`config.mk`:
```
export PLATFORM = asap7
export DESIGN_NAME = boot_loader
export DESIGN_NICKNAME = d
export VERILOG_FILES = /design/src/rtl/boot_pkg.sv /design/src/rtl/uart_rx.sv /design/src/rtl/boot_loader.sv
export SDC_FILE = /design/constraint.sdc
export NUM_CORES = 1
export LEC_CHECK = 0
export ABC_AREA = 0
export BUFFER_PORTS_ARGS = -buffer_cell BUFx3_ASAP7_75t_R
export CORE_ASPECT_RATIO = 0.5
export CORE_MARGIN = 1
export CORE_UTILIZATION = 30
export CORNER = BC
export DETAILED_ROUTE_END_ITERATION = 12
export PLACE_DENSITY = 0.55
export SETUP_SLACK_MARGIN = 2.0
export SLEW_MARGIN = 30
export SYNTH_ARGS = -nofsm -noshare
export SYNTH_HDL_FRONTEND = slang
export SYNTH_SLANG_ARGS = --single-unit
export TNS_END_PERCENT = 1
```
`constraint.sdc`:
```
# times in ps, capacitances in fF
create_clock -name clk -period 800 [get_ports clk]
set_input_delay 120 -clock clk [delete_from_list [all_inputs] [get_ports clk]]
set_output_delay 120 -clock clk [all_outputs]
set_load 2 [all_outputs]
```
`src/rtl/boot_pkg.sv`:
```
// Shared types and frame constants for the serial program loader.
package boot_pkg;

  localparam int BYTE_W  = 8;
  localparam int CNT_W   = 16;
  localparam int INSTR_W = 32;

  localparam logic [BYTE_W-1:0] SYNC_BYTE = 8'hA5;

  typedef enum logic [2:0] {
    ST_IDLE,
    ST_CNT_LO,
    ST_CNT_HI,
    ST_WORD,
    ST_CHECK,
    ST_DONE,
    ST_ERROR
  } boot_state_t;

  typedef enum logic [1:0] {
    RX_IDLE,
    RX_START,
    RX_DATA,
    RX_STOP
  } rx_state_t;

  // States in which a frame is in flight: timeout and framing errors abort here.
  function automatic logic in_frame(input boot_state_t s);
    return (s == ST_CNT_LO) || (s == ST_CNT_HI) || (s == ST_WORD) || (s == ST_CHECK);
  endfunction

endpackage

```
`src/rtl/uart_rx.sv`:
```
// 8N1 UART receiver: 2-FF synchronizer, half-bit start confirm, mid-bit sampling.
module uart_rx
  import boot_pkg::*;
#(
  parameter int CLK_FREQ = 100_000_000,
  parameter int BAUD     = 115_200
) (
  input  logic              clk,
  input  logic              rst,
  input  logic              rx,
  output logic [BYTE_W-1:0] rx_data,
  output logic              rx_valid,
  output logic              frame_err
);

  localparam int CLKS_PER_BIT = CLK_FREQ / BAUD;
  localparam int TICK_W       = $clog2(CLKS_PER_BIT + 1);
  localparam logic [TICK_W-1:0] FULL_LOAD = TICK_W'(CLKS_PER_BIT - 1);
  localparam logic [TICK_W-1:0] HALF_LOAD = TICK_W'(CLKS_PER_BIT / 2 - 1);

  logic              rx_meta, rx_sync;
  rx_state_t         state, state_nxt;
  logic [TICK_W-1:0] tick, tick_nxt;
  logic [2:0]        bit_idx, bit_nxt;
  logic [BYTE_W-1:0] shift, shift_nxt;
  logic              valid_nxt, ferr_nxt;

  assign rx_data = shift;

  // Bring the asynchronous line into the clock domain; idle level is high.
  always_ff @(posedge clk) begin
    if (rst) begin
      rx_meta <= 1'b1;
      rx_sync <= 1'b1;
    end else begin
      rx_meta <= rx;
      rx_sync <= rx_meta;
    end
  end

  // Bit-timing down-counter and state register.
  always_ff @(posedge clk) begin
    if (rst) begin
      state     <= RX_IDLE;
      tick      <= '0;
      bit_idx   <= '0;
      shift     <= '0;
      rx_valid  <= 1'b0;
      frame_err <= 1'b0;
    end else begin
      state     <= state_nxt;
      tick      <= tick_nxt;
      bit_idx   <= bit_nxt;
      shift     <= shift_nxt;
      rx_valid  <= valid_nxt;
      frame_err <= ferr_nxt;
    end
  end

  // Next-state: each phase waits for the tick counter to reach zero, then acts.
  always_comb begin
    state_nxt = state;
    tick_nxt  = tick;
    bit_nxt   = bit_idx;
    shift_nxt = shift;
    valid_nxt = 1'b0;
    ferr_nxt  = 1'b0;
    case (state)
      RX_IDLE: begin
        if (!rx_sync) begin
          state_nxt = RX_START;
          tick_nxt  = HALF_LOAD;
        end
      end
      RX_START: begin
        if (tick == '0) begin
          if (!rx_sync) begin
            state_nxt = RX_DATA;
            tick_nxt  = FULL_LOAD;
            bit_nxt   = '0;
          end else begin
            state_nxt = RX_IDLE;
          end
        end else begin
          tick_nxt = tick - TICK_W'(1);
        end
      end
      RX_DATA: begin
        if (tick == '0) begin
          shift_nxt = {rx_sync, shift[BYTE_W-1:1]};
          tick_nxt  = FULL_LOAD;
          if (bit_idx == 3'd7) state_nxt = RX_STOP;
          else                 bit_nxt   = bit_idx + 3'd1;
        end else begin
          tick_nxt = tick - TICK_W'(1);
        end
      end
      RX_STOP: begin
        if (tick == '0) begin
          // Returning to idle at mid stop bit leaves half a bit to catch the next start edge.
          state_nxt = RX_IDLE;
          if (rx_sync) valid_nxt = 1'b1;
          else         ferr_nxt  = 1'b1;
        end else begin
          tick_nxt = tick - TICK_W'(1);
        end
      end
      default: state_nxt = RX_IDLE;
    endcase
  end

endmodule

```
`src/rtl/boot_loader.sv`:
```
// Framed serial program loader feeding the instruction memory write port.
//
// state     | meaning
// ----------+-----------------------------------------------------------
// ST_IDLE   | waiting for SYNC after reset
// ST_CNT_LO | expecting word count low byte
// ST_CNT_HI | expecting word count high byte, range-checks the count
// ST_WORD   | assembling LE instruction bytes, one write per 4 bytes
// ST_CHECK  | expecting checksum byte
// ST_DONE   | image loaded and verified, CPU released
// ST_ERROR  | frame aborted, CPU held, waiting for a new SYNC
module boot_loader
  import boot_pkg::*;
#(
  parameter int CLK_FREQ       = 100_000_000,
  parameter int BAUD           = 115_200,
  parameter int DEPTH          = 1024,
  parameter int TIMEOUT_CYCLES = 1_000_000,
  parameter int ADDR_W         = $clog2(DEPTH)
) (
  input  logic               clk,
  input  logic               rst,
  input  logic               rx,
  output logic               wr_en,
  output logic [ADDR_W-1:0]  wr_addr,
  output logic [INSTR_W-1:0] wr_instr,
  output logic               cpu_hold,
  output logic               boot_done,
  output logic               boot_err
);

  localparam int TMO_W = $clog2(TIMEOUT_CYCLES + 1);
  localparam logic [TMO_W-1:0] TMO_LOAD = TMO_W'(TIMEOUT_CYCLES);

  logic [BYTE_W-1:0] rx_data;
  logic              rx_valid, rx_ferr;

  uart_rx #(.CLK_FREQ(CLK_FREQ), .BAUD(BAUD)) u_rx (
    .clk       (clk),
    .rst       (rst),
    .rx        (rx),
    .rx_data   (rx_data),
    .rx_valid  (rx_valid),
    .frame_err (rx_ferr)
  );

  boot_state_t        state, state_nxt;
  logic [CNT_W-1:0]   word_cnt, word_cnt_nxt;
  logic [CNT_W-1:0]   ptr, ptr_nxt;
  logic [1:0]         byte_idx, byte_idx_nxt;
  logic [INSTR_W-1:0] asm_reg, asm_nxt;
  logic [BYTE_W-1:0]  cks, cks_nxt;
  logic [TMO_W-1:0]   tmo, tmo_nxt;
  logic               wr_en_nxt, hold_nxt, done_nxt, err_nxt;
  logic [ADDR_W-1:0]  wr_addr_nxt;
  logic [INSTR_W-1:0] wr_instr_nxt;
  logic [CNT_W-1:0]   n_full;

  assign n_full = {rx_data, word_cnt[BYTE_W-1:0]};

  // State, datapath and registered outputs.
  always_ff @(posedge clk) begin
    if (rst) begin
      state     <= ST_IDLE;
      word_cnt  <= '0;
      ptr       <= '0;
      byte_idx  <= '0;
      asm_reg   <= '0;
      cks       <= '0;
      tmo       <= TMO_LOAD;
      wr_en     <= 1'b0;
      wr_addr   <= '0;
      wr_instr  <= '0;
      cpu_hold  <= 1'b0;
      boot_done <= 1'b0;
      boot_err  <= 1'b0;
    end else begin
      state     <= state_nxt;
      word_cnt  <= word_cnt_nxt;
      ptr       <= ptr_nxt;
      byte_idx  <= byte_idx_nxt;
      asm_reg   <= asm_nxt;
      cks       <= cks_nxt;
      tmo       <= tmo_nxt;
      wr_en     <= wr_en_nxt;
      wr_addr   <= wr_addr_nxt;
      wr_instr  <= wr_instr_nxt;
      cpu_hold  <= hold_nxt;
      boot_done <= done_nxt;
      boot_err  <= err_nxt;
    end
  end

  // Frame decode, checksum, word assembly and inter-byte timeout.
  always_comb begin
    state_nxt    = state;
    word_cnt_nxt = word_cnt;
    ptr_nxt      = ptr;
    byte_idx_nxt = byte_idx;
    asm_nxt      = asm_reg;
    cks_nxt      = cks;
    wr_en_nxt    = 1'b0;
    wr_addr_nxt  = wr_addr;
    wr_instr_nxt = wr_instr;
    hold_nxt     = cpu_hold;
    done_nxt     = boot_done;
    err_nxt      = boot_err;

    // Timeout reloads on every byte and whenever no frame is in flight.
    if (rx_valid || !in_frame(state)) tmo_nxt = TMO_LOAD;
    else                              tmo_nxt = tmo - TMO_W'(1);

    case (state)
      ST_IDLE, ST_DONE, ST_ERROR: begin
        if (rx_valid && rx_data == SYNC_BYTE) begin
          state_nxt    = ST_CNT_LO;
          hold_nxt     = 1'b1;
          done_nxt     = 1'b0;
          err_nxt      = 1'b0;
          ptr_nxt      = '0;
          cks_nxt      = '0;
          byte_idx_nxt = '0;
        end
      end
      ST_CNT_LO: begin
        if (rx_valid) begin
          word_cnt_nxt = {{(CNT_W-BYTE_W){1'b0}}, rx_data};
          cks_nxt      = cks ^ rx_data;
          state_nxt    = ST_CNT_HI;
        end
      end
      ST_CNT_HI: begin
        if (rx_valid) begin
          word_cnt_nxt = n_full;
          cks_nxt      = cks ^ rx_data;
          if ({16'h0000, n_full} > 32'(DEPTH)) begin
            state_nxt = ST_ERROR;
            err_nxt   = 1'b1;
          end else if (n_full == '0) begin
            state_nxt = ST_CHECK;
          end else begin
            state_nxt = ST_WORD;
          end
        end
      end
      ST_WORD: begin
        if (rx_valid) begin
          asm_nxt      = {rx_data, asm_reg[INSTR_W-1:BYTE_W]};
          cks_nxt      = cks ^ rx_data;
          byte_idx_nxt = byte_idx + 2'd1;
          if (byte_idx == 2'd3) begin
            wr_en_nxt    = 1'b1;
            wr_addr_nxt  = ptr[ADDR_W-1:0];
            wr_instr_nxt = asm_nxt;
            ptr_nxt      = ptr + 16'd1;
            if (ptr + 16'd1 == word_cnt) state_nxt = ST_CHECK;
          end
        end
      end
      ST_CHECK: begin
        if (rx_valid) begin
          if (rx_data == cks) begin
            state_nxt = ST_DONE;
            done_nxt  = 1'b1;
            hold_nxt  = 1'b0;
          end else begin
            state_nxt = ST_ERROR;
            err_nxt   = 1'b1;
          end
        end
      end
      default: state_nxt = ST_IDLE;
    endcase

    // Aborts inside a frame; cpu_hold is already high and simply stays there.
    if (in_frame(state) && (rx_ferr || (!rx_valid && tmo == '0))) begin
      state_nxt = ST_ERROR;
      err_nxt   = 1'b1;
    end
  end

endmodule

```
## After elaboration in Yosys (flattened, before gate mapping)

Index checks and enable logic that the tools add are counted.

| storage, ports and cells | value |
|---|---|
| bits in registers | 170 |
| input bits | 3 |
| output and inout bits | 46 |
| logic and storage cells | 178 |

| cells by class | value |
|---|---|
| add/sub/neg operators | 5 |
| $lt $le $gt $ge | 1 |
| eq/ne operators | 41 |
| mux-type cells | 60 |
| bitwise logic cells | 6 |
| reductions and logical operators | 42 |

Operators by type and width:

| operator | number |
|---|---|
| $mux 16 | 5 |
| $pmux 16 s2 | 2 |
| $mux 10 | 5 |
| $mux 3 | 14 |
| $pmux 10 s4 | 1 |
| $ne 2x1->1 const B | 12 |
| $ne 3x1->1 const B | 7 |
| $logic_not 20->1 | 1 |
| $sub 20x1->20 const B | 1 |
| $mux 2 | 9 |
| $reduce_and 3->1 | 6 |
| $add 16x1->16 const B | 1 |
| $eq 16x16->1 | 1 |
| $gt 16x11->1 const B | 1 |
| $logic_not 16->1 | 1 |
| $mux 8 | 2 |
| $pmux 8 s2 | 1 |
| $pmux 3 s5 | 1 |
| $mux 1 | 14 |
| $reduce_and 7->1 | 2 |
| $eq 3x3->1 const B | 4 |
| $reduce_or 3->1 | 4 |
| $logic_not 10->1 | 1 |
| $ne 2x2->1 const B | 5 |
| 30 further kinds | 54 |

## Longest topological paths before layout

Gate-level depths: netlist of run 1.

| logic depth | value |
|---|---|
| word-level depth | 7 |
| gate-level depth with buffers | 11 |

## Cells and area by module

A second synthesis of run 1 with hierarchy kept.

| second synthesis, totals | value |
|---|---|
| cells, all modules | 904 |
| area total of the unflattened synthesis | 118.273 µm² |

Modules (own cells, without submodules):

| module | instances | cells each | area an instance (µm²) | seq. area each (µm²) |
|---|---|---|---|---|
| boot_loader | 1 | 743 | 96.403 | 39.366 |
| uart_rx | 1 | 161 | 21.870 | 7.873 |

## Worst setup path before layout of run 1

OpenSTA, ideal clock, no wires.

| timing | value |
|---|---|
| path type | register -> register |
| start point | register ptr[6] |
| end point | register state[0] |
| library setup time | 15.2 ps |
| data arrival time | 257.0 ps |
| slack | 527.8 ps |
| stages on the path, launching flop included | 10 |
| clock period less this slack | 272.2 ps |
| cell sequence | DFFHQNx1 > BUFx6f > OR4x2 > OR3x1 > XNOR2x2 > AND5x1 > AND4x2 > OA211x2 > OA21x2 > OA211x2 |

| on the way | value |
|---|---|
| word-level cells in the longest chain between the ends | 4 |

RTL lines:

| what | line | RTL |
|---|---|---|
| start, declared | boot_loader.sv:49 | `logic [CNT_W-1:0] ptr, ptr_nxt;` |
| start signal, assigned | boot_loader.sv:80 | `ptr <= ptr_nxt;` |
| $add 16x1->16 | boot_loader.sv:156 | `if (ptr + 16'd1 == word_cnt) state_nxt = ST_CHECK;` |
| $eq 16x16->1 | boot_loader.sv:156 |  |
| $ne 2x1->1 (no line) | - |  |
| $reduce_and 7->1 (no line) | - |  |
| end signal, assigned | boot_loader.sv:78 | `state <= state_nxt;` |
| end, declared | boot_loader.sv:47 | `boot_state_t state, state_nxt;` |

No other way between the ends.
A chain may end at the register's enable or synchronous reset.

## Worst setup path in the final report of run 1

| timing | value |
|---|---|
| start point | register state[2] |
| end point | register ptr[5] |

| on the way | value |
|---|---|
| word-level cells in the longest chain between the ends | 4 |

RTL lines:

| what | line | RTL |
|---|---|---|
| $eq 3x3->1 / $logic_not 3->1 (equally long branches) | boot_loader.sv:113 | `case (state)` |
| $reduce_or 3->1 | boot_loader.sv:113 |  |
| $ne 2x2->1 (no line) / $reduce_bool 2->1 (equally long branches) | - |  |
| $reduce_and 4->1 (no line) | - |  |

Several ways; a longest one is shown, not always the timed one.

==> results.yml, run 1 <==
global_routing:
  gr-total-overflow: 0
  grt_pass1_vias: 7228
  track_usage: 0.05946
  grt_first_pass_wirelength_um: 3692
  grt_max_degree: 64
critical_path:
  endpoint_kind: "flip-flop"
  worst_path_max_delay_cell: "OR5x1_ASAP7_75t_R"
  cp_max_fo: 20
  worstPathCellList: "INVx2 -> OR3x1 -> OR5x1 -> INVx1 -> AO21x1 -> OA21x2"
  cp_data_required_time_ps: 851
  worst-endpoint-arrival_ps: 409
  setup_cp_type: "flip-flop to flip-flop"
  worst_setup_path_start_kind: "flip-flop"
  critical-path-max-stage-delay_ps: 80
clock_tree:
  clock_buffers_created_by_tritoncts: 17
  cts-root-to-sink-buffers: 2
  clk_latency_ps: 62
  cts_tree: "done"
  cts.repair_timing.setup_buffer_count: 0
  cts_hold_buf: 0
  post_cts_resized: 0
  cts.clk_slew.worst_paths_ps: 13
  cts_root_buf: "BUFx8_ASAP7_75t_R"
  ctsHtreeMaxLevel: 4
  clkSinkCount: 162
power:
  power.density_cell_area_nw_per_um2: 7237
  worst_ir_drop_vdd_v: 0.002307
  static-leakage-power_nw: 89.96
  design_power_total_mw: 0.9362
layout:
  largest_reg_flops: 32
  regArea_um2: 47.24
  filler_cell_count: 1765
  multi_input_comb_area_um2: 59.37
  nets: 923
  antennaDiodeCount: 0
  post_route_cells_drive_above_1_share: 0.3258
  area_growth_syn_to_layout_pct: 9.585
  finalInstanceArea_um2: 129.4
placement:
  io_buffer_count: 48
  gp_routability_congestion: 0.5537
  hpwl_um: 1565
  instance_area_at_placement_um2: 120.4
sta:
  setup-violations-final: 0
  timing.slew.headroom: 0.5106
  max_freq_mhz: 2792
  maxSlewViolCount: 0
  layout_min_cycle_time_ps: 358.1
  report.final.hold_viol_count: 0
  timing_worst_slew_pin_value_ps: 156.6
  finalSetupTns_ps: 0
  timing.final.crit_share: 0.4476
  rsz_0062_raised_after_global_routing: "no"
  timing.clock.skew_ps: 5.523
  hold_ws_ps: 26.27
synth:
  synth-main-ff-cell: "DFFHQNx1_ASAP7_75t_R"
  synthDominantCellAreaShare: 0.4002
  syn-mean-instance-area_um2: 0.1280
  synthCells: 922
  synthTopCellsByArea: "DFFHQNx1_ASAP7_75t_R 40%, OA211x2_ASAP7_75t_R 7.9%, AO21x1_ASAP7_75t_R 5.6%, XNOR2x2_ASAP7_75t_R 5.3%, INVx1_ASAP7_75t_R 4.7%"
  yosys.area.top_type: "DFFHQNx1_ASAP7_75t_R"
  cell_area_synth_um2: 118.0
  synthArstFlopShare: 0
  register_bit_total_from_synthesis: 162
  synth.net_count: 925
  count_of_warnings_emitted_by_yosys: 1
  synth.distinct_cells: 39
  synth_sequential_area_ratio: 0.4002
die:
  core_area_um2: 385.9
  fp.dieH_um: 16.03
  row_count: 51
  ios: 49
  die_w_um: 30.05
  initial_core_util: 0.3059
  die_area_um2: 481.6
detailed_routing:
  drc: 0
  routed_wirelength_um: 2348
  drtPass1Iterations: 4
  m2Wirelength_um: 1007
  drt_iter0_drc: 140
  detailroute.via_count: 7941
  ant_nets: 0
  m4WireLength_um: 147
  m3_wirelength_um: 1132
  post_drt_via_cell_ratio: 7.484
  drt-wirelength-per-cell_um: 2.213
  highest_layer: "M5"
min_path:
  min_path_type: "flip-flop to flip-flop"
flow_run:
  max-cap-violations: 0
outcome:
  status: "finished, final reports clean"
-- final timing paths --
kind	slack, ps	end	depth (start not counted)	start
setup / recovery	442	ptr[5]	6	state[2]
hold / removal	26	u_rx.rx_sync	1	u_rx.rx_meta
setup reg to reg	442	ptr[5]	6	state[2]
hold reg to reg	26	u_rx.rx_sync	1	u_rx.rx_meta
-- cells in the mapped netlist, types with 2 or more instances --
| library cell | instances |
|---|---|
| DFFHQNx1_ASAP7_75t_R | 162 |
| INVx1_ASAP7_75t_R | 128 |
| OA211x2_ASAP7_75t_R | 80 |
| AO21x1_ASAP7_75t_R | 76 |
| BUFx2_ASAP7_75t_R | 64 |
| NAND2x1_ASAP7_75t_R | 48 |
| AND3x1_ASAP7_75t_R | 45 |
| OA21x2_ASAP7_75t_R | 45 |
| OR3x1_ASAP7_75t_R | 39 |
| XNOR2x2_ASAP7_75t_R | 39 |
| NOR2x1_ASAP7_75t_R | 38 |
| AND2x2_ASAP7_75t_R | 22 |
| AND4x1_ASAP7_75t_R | 17 |
| AO32x1_ASAP7_75t_R | 16 |
| AOI21x1_ASAP7_75t_R | 14 |
| OAI21x1_ASAP7_75t_R | 12 |
| OR2x2_ASAP7_75t_R | 11 |
| XOR2x2_ASAP7_75t_R | 11 |
| OR4x1_ASAP7_75t_R | 8 |
| AND5x1_ASAP7_75t_R | 7 |
| BUFx6f_ASAP7_75t_R | 6 |
| AOI211x1_ASAP7_75t_R | 4 |
| NOR3x1_ASAP7_75t_R | 3 |
| OR5x1_ASAP7_75t_R | 3 |
| AO221x1_ASAP7_75t_R | 2 |
| AO22x1_ASAP7_75t_R | 2 |
| AO31x2_ASAP7_75t_R | 2 |
| AOI22x1_ASAP7_75t_R | 2 |
| BUFx3_ASAP7_75t_R | 2 |
| NAND3x1_ASAP7_75t_R | 2 |
| OA31x2_ASAP7_75t_R | 2 |
| OAI22x1_ASAP7_75t_R | 2 |
| OR4x2_ASAP7_75t_R | 2 |
-- metal layers --
layer  track usage  up-vias
M7               0        -
M6               0        0
M5         0.01512        0
M4         0.02140       76
M3          0.1156      307
M2          0.1376     4422
M1               -     3136
-- where the power goes --
group          switching (mW)  internal, mW  leakage, nW
sequential             0.0236         0.332         26.3
combinational          0.0826        0.0896         55.9
clock                   0.155         0.253         7.75
-- critical path: cells and delay by family (launching register included) --
family | cells | cell delay, ps
compound gates | 2 | 40
buf+inv | 2 | 99
flops | 1 | 61
simple gates | 2 | 138
-- logic make-up after synthesis --
| logic type | after synthesis | synth area share |
|---|---|---|
| AOI/OAI and AO/OA | 260 | 0.2402 |
| and+or+nand+nor | 247 | 0.1928 |
| buffers and inverters | 202 | 0.09733 |
| DFF | 162 | 0.4002 |
| xor gates and xnor gates | 51 | 0.06942 |
-- cell type report --
cell class,count,area share
well taps,128,0.02885
multi-input cells,558,0.4590
inverters,129,0.04385
clock inverters,11,0.01567
clock buffers,21,0.05140
flip-flops and latches,162,0.3652
repair buffers,52,0.03607
-- stage by stage --
step | setup WS [ps] | utilization | instances
finish | 441.9 | 0.3352 | 1061
global route | 427.7 | 0.3352 | 1061
CTS | 447.3 | 0.3344 | 1059
detailed placement | 428.0 | 0.3120 | 1027
global placement | 432.2 | 0.3118 | 1027
floorplan | 527.8 | - | 922
-- cells in the final DEF, fill, tap and decap left out, drive strengths merged, types with 2 or more instances in the layout --
master,count
DFFHQN,162
OAI22,2
AND4,18
AO32,16
NOR2,38
OA211,80
OR2,11
AO221,2
CKINVDC,4
AOI21,14
OR5,3
INV,136
AO31,2
NAND2,48
OR3,40
OAI21,12
AND3,45
AO22,2
OA21,45
OR4,10
AOI211,4
NAND3,2
AND2,22
OA31,2
AO21,76
NOR3,3
XNOR2,40
XOR2,11
AND5,7
BUF,73
AOI22,2
(Power assumes the default switching activity.)
==> run 2: changes to the inputs <==
- clock period: 800 -> 340 ps (I/O delays scaled with it)
==> run 2 against run 1 <==
Combinational power increased by 140%. Critical path type unchanged. Core utilization increased by 0.26 points. Fmax increased by 22%. First-iteration DRC count increased by 34%. Clock power increased by 130%.
==> results.yml, run 2 (synthesis gave the netlist of run 1 again) <==
critical_path:
  timing.rr.end: "state[0]"
  worst-endpoint-arrival_ps: 342
  cp_data_required_time_ps: 389
  setup_cp_type: "flip-flop to flip-flop"
  crit_start: "ptr[0]"
  critical-path-max-stage-delay_ps: 56
  r2r_path_start: "ptr[0]"
  endpoint_kind: "flip-flop"
  register_to_register_setup_slack_ps: 47
  worst_r2r_path_depth: 8
  worst_setup_path_start_kind: "flip-flop"
  worst_path_max_delay_cell: "DFFHQNx1_ASAP7_75t_R"
  worstPathCellList: "OR4x1 -> OR3x1 -> XNOR2x2 -> AND5x1 -> AND4x2 -> OA211x2 -> OA21x2 -> OA211x2"
  critPathMostFrequentCell: "OA211x2_ASAP7_75t_R"
  cp_max_fo: 9
layout:
  regArea_um2: 47.24
  largest_reg_flops: 32
  final_cells: 1077
  nets: 939
  finalInstanceArea_um2: 130.3
  filler_cell_count: 1824
  most-common-layout-cells: "162 x DFFHQNx1_ASAP7_75t_R, 127 x INVx1_ASAP7_75t_R, 80 x OA211x2_ASAP7_75t_R"
  area_growth_syn_to_layout_pct: 10.42
  multi_input_comb_area_um2: 59.31
  most_common_cell_after_layout_fill_and_taps_aside: "DFFHQNx1_ASAP7_75t_R"
  post_route_cells_drive_above_1_share: 0.3361
  antennaDiodeCount: 0
detailed_routing:
  drt-wirelength-per-cell_um: 2.185
  drc: 0
  ant_nets: 0
  detailroute.via_count: 7995
  post_drt_via_cell_ratio: 7.423
  drtPass1Iterations: 4
  routed_wirelength_um: 2353
  drt_iter0_drc: 188
clock_tree:
  clkSinkCount: 162
  clk_latency_ps: 62
  cts_root_buf: "BUFx8_ASAP7_75t_R"
  cts.clk_slew.worst_paths_ps: 12
  cts-root-to-sink-buffers: 2
  cts.repair_timing.setup_buffer_count: 0
  cts_hold_buf: 0
  cts_tree: "done"
  clock_buffers_created_by_tritoncts: 17
  post_cts_resized: 0
  ctsHtreeMaxLevel: 4
sta:
  timing.slew.headroom: 0.5258
  layout_min_cycle_time_ps: 293.2
  timing.final.crit_share: 0.8622
  hold_ws_ps: 4.195
  timing.clock.skew_ps: 6.069
  timing_worst_slew_pin_value_ps: 151.8
  rsz_0062_raised_after_global_routing: "no"
  maxSlewViolCount: 0
  finalSetupTns_ps: 0
  max_freq_mhz: 3411
  report.final.hold_viol_count: 0
  setup-violations-final: 0
power:
  static-leakage-power_nw: 91.64
  power.density_cell_area_nw_per_um2: 16650
  design_power_total_mw: 2.171
  worst_ir_drop_vdd_v: 0.005794
min_path:
  holdPathStages: 2
  min_path_type: "primary input to flip-flop"
  hold-path-endpoint: "u_rx.rx_meta"
  hold_path_startpoint: "rx"
die:
  core_area_um2: 385.9
  die_area_um2: 481.6
  fp.dieH_um: 16.03
  ios: 49
  die_w_um: 30.05
  row_count: 51
  initial_core_util: 0.3059
placement:
  io_buffer_count: 48
  place_inst: 1045
  instance_area_at_placement_um2: 122.0
  hpwl_um: 1613
  gp_routability_congestion: 0.5391
global_routing:
  grt_pass1_vias: 7263
  gr-total-overflow: 0
  busiest_layer: "M2"
  globalRoutem2Util: 0.1408
  grt_max_degree: 85
  grt_use_m3: 0.1143
  track_usage: 0.05964
  grt_first_pass_wirelength_um: 3684
  use_m4: 0.01940
flow_run:
  max-cap-violations: 0
outcome:
  status: "finished, final reports clean"
==> run 2: worst max-delay path by stage <==
stage	endpoint	depth (start not counted)
floorplan	state[0]	9
global placement	state[0]	8
detailed placement	state[0]	8
CTS	state[0]	8
global route	state[0]	8
finish	state[0]	8
==> run 2: power breakdown <==
group / leakage, nW / internal (mW) / switching (mW)
combinational: 57.9 / 0.216 / 0.204
sequential: 26.3 / 0.782 / 0.0467
clock: 7.37 / 0.557 / 0.364
==> run 2: worst max-delay path: cells and delay by family (launching register included) <==
kind | cells | cell delay [ps]
and+or+nand+nor | 4 | 143
AOI/OAI and AO/OA | 3 | 57
DFF | 1 | 56
xor gates and xnor gates | 1 | 24
==> run 2: per-stage QoR <==
stage	setup slack (ps)	utilization
finish	46.84	0.3378
global route	42.18	0.3378
CTS	49.68	0.3378
detailed placement	48.38	0.3160
global placement	50.41	0.3160
floorplan	67.77	-
==> run 2: cell type report <==
type	count	share of cell area
multi-input cells	558	0.4550
repair buffers	68	0.04609
clock buffers	20	0.04765
flip-flops and latches	162	0.3624
well taps	128	0.02864
clock inverters	12	0.01667
inverters	129	0.04351
==> run 2: metal layers <==
layer | up-vias | routed length (µm) | share of wire
M7 | - | 0 | 0
M4 | 66 | 122 | 0.052
M3 | 272 | 1133 | 0.48
M1 | 3168 | - | -
M6 | 0 | 0 | 0
M2 | 4489 | 1028 | 0.44
M5 | 0 | 68 | 0.029
==> run 3: changes to the inputs <==
- RECOVER_POWER: default -> 25
- SKIP_CTS_REPAIR_TIMING: default -> 1
==> run 3 against run 2 <==
Power about the same. Cell count is the same. Flip-flop and latch count unchanged. Combinational power about the same. Non-clock buffer count stayed put. Global-route usage is the same. Die area did not move. First-iteration DRC count grew 19%. Critical endpoint is now asm_reg[22]. Largest power group unchanged.
==> results.yml, run 3 (synthesis gave the netlist of run 1 again) <==
outcome:
  status: "finished, final reports clean"
clock_tree:
  ctsHtreeMaxLevel: 4
  cts_tree: "done"
  cts_root_buf: "BUFx8_ASAP7_75t_R"
  cts-root-to-sink-buffers: 2
  cts.clk_slew.worst_paths_ps: 11
  clock_buffers_created_by_tritoncts: 17
  clkSinkCount: 162
  clk_latency_ps: 62
critical_path:
  cp_top_family: "buffers and inverters"
  worst_path_max_delay_cell: "OA211x2_ASAP7_75t_R"
  register_to_register_setup_slack_ps: 46
  timing.rr.end: "state[0]"
  critical-path-max-stage-delay_ps: 77
  worst-endpoint-arrival_ps: 349
  worstPathCellList: "BUFx2 -> INVx1 -> BUFx2 -> OA211x2"
  cp_data_required_time_ps: 392
  setup_cp_type: "primary input to flip-flop"
  endpoint_kind: "flip-flop"
  cp_max_fo: 84
  critPathMostFrequentCell: "BUFx2_ASAP7_75t_R"
  worst_setup_path_start_kind: "primary input"
  cp_num_buf_inv: 3
  r2r_path_start: "ptr[0]"
  worst_r2r_path_depth: 8
detailed_routing:
  detailroute.via_count: 7992
  drtPass1Iterations: 4
  routed_wirelength_um: 2356
  post_drt_via_cell_ratio: 7.421
  ant_nets: 0
  drt-wirelength-per-cell_um: 2.188
  drc: 0
  drt_iter0_drc: 223
sta:
  report.final.hold_viol_count: 0
  finalSetupTns_ps: 0
  layout_min_cycle_time_ps: 297.2
  timing_worst_slew_pin_value_ps: 243.3
  timing.final.crit_share: 0.8740
  rsz_0062_raised_after_global_routing: "no"
  timing.slew.headroom: 0.2396
  max_freq_mhz: 3365
  timing.clock.skew_ps: 6.048
  maxSlewViolCount: 0
  setup-violations-final: 0
die:
  core_area_um2: 385.9
  row_count: 51
  die_area_um2: 481.6
  die_w_um: 30.05
  ios: 49
  fp.dieH_um: 16.03
  initial_core_util: 0.3059
global_routing:
  grt_pass1_vias: 7263
  gr-total-overflow: 0
  grt_max_degree: 85
  grt_first_pass_wirelength_um: 3684
  track_usage: 0.05964
power:
  power.density_cell_area_nw_per_um2: 16750
  static-leakage-power_nw: 89.94
  worst_ir_drop_vdd_v: 0.005797
  design_power_total_mw: 2.170
layout:
  area_growth_syn_to_layout_pct: 9.770
  most-common-layout-cells: "162 x DFFHQNx1_ASAP7_75t_R, 128 x INVx1_ASAP7_75t_R, 80 x OA211x2_ASAP7_75t_R"
  nets: 939
  post_route_cells_drive_above_1_share: 0.3351
  largest_reg_flops: 32
  filler_cell_count: 1840
  post-route-util: 0.3358
  most_common_cell_after_layout_fill_and_taps_aside: "DFFHQNx1_ASAP7_75t_R"
  antennaDiodeCount: 0
  final_cells: 1077
min_path:
  min_path_type: "primary input to flip-flop"
  hold_path_startpoint: "rx"
  holdPathStages: 2
  hold-path-endpoint: "u_rx.rx_meta"
placement:
  io_buffer_count: 48
  place_inst: 1045
  hpwl_um: 1613
  gp_routability_congestion: 0.5391
flow_run:
  max-cap-violations: 0
==> run 3: how the worst max path moves through the flow <==
stage,startpoint,end,cells after the start
final,rst,asm_reg[22],4
after global routing,ptr[0],state[0],8
after CTS,ptr[0],state[0],8
after detailed placement,ptr[0],state[0],8
after global placement,ptr[0],state[0],8
after floorplan,ptr[6],state[0],9
==> run 3: cell type report <==
cell class / instances / area [µm²] / area share
clock buffer: 20 / 6.211 / 0.04794
clock inverter: 12 / 2.172 / 0.01677
inverter: 129 / 5.657 / 0.04366
multi-input combinational: 558 / 59.31 / 0.4577
sequential: 162 / 47.24 / 0.3646
tap: 128 / 3.732 / 0.02881
timing repair buffer: 68 / 5.249 / 0.04051
==> run 3: worst reg2reg max path: stages, from the launching register on <==
cell and delay (ps):
DFFHQNx1_ASAP7_75t_R 56, OR4x1_ASAP7_75t_R 48, OR3x1_ASAP7_75t_R 37, XNOR2x2_ASAP7_75t_R 24
AND5x1_ASAP7_75t_R 30, AND4x2_ASAP7_75t_R 30, OA211x2_ASAP7_75t_R 24, OA21x2_ASAP7_75t_R 16
OA211x2_ASAP7_75t_R 18
==> run 3: report_power, final <==
group,switching [mW],leakage (nW),total (mW),internal [mW]
clock network,0.365,7.37,0.922,0.557
registers,0.0467,26.3,0.829,0.782
logic,0.204,56.2,0.419,0.215
==> run 3: routing by layer <==
metal | vias up | share of wire | routed length [µm] | global-route usage
M1 | 3168 | - | - | -
M2 | 4458 | 0.43 | 1024 | 0.1408
M3 | 298 | 0.48 | 1141 | 0.1143
M4 | 68 | 0.056 | 133 | 0.01940
M5 | 0 | 0.024 | 56 | 0.01630
M6 | 0 | 0 | 0 | 0
M7 | - | 0 | 0 | 0
==> run 3: through the flow <==
stage	hold WS [ps]	setup slack [ps]	instance area, µm²
final	4.621	42.85	129.6
after global routing	0.9399	41.49	129.6
after CTS	2.294	49.68	130.3
after detailed placement	30.69	48.38	122.0
after global placement	31.24	50.41	122.0
after floorplan	30.38	67.77	118.0
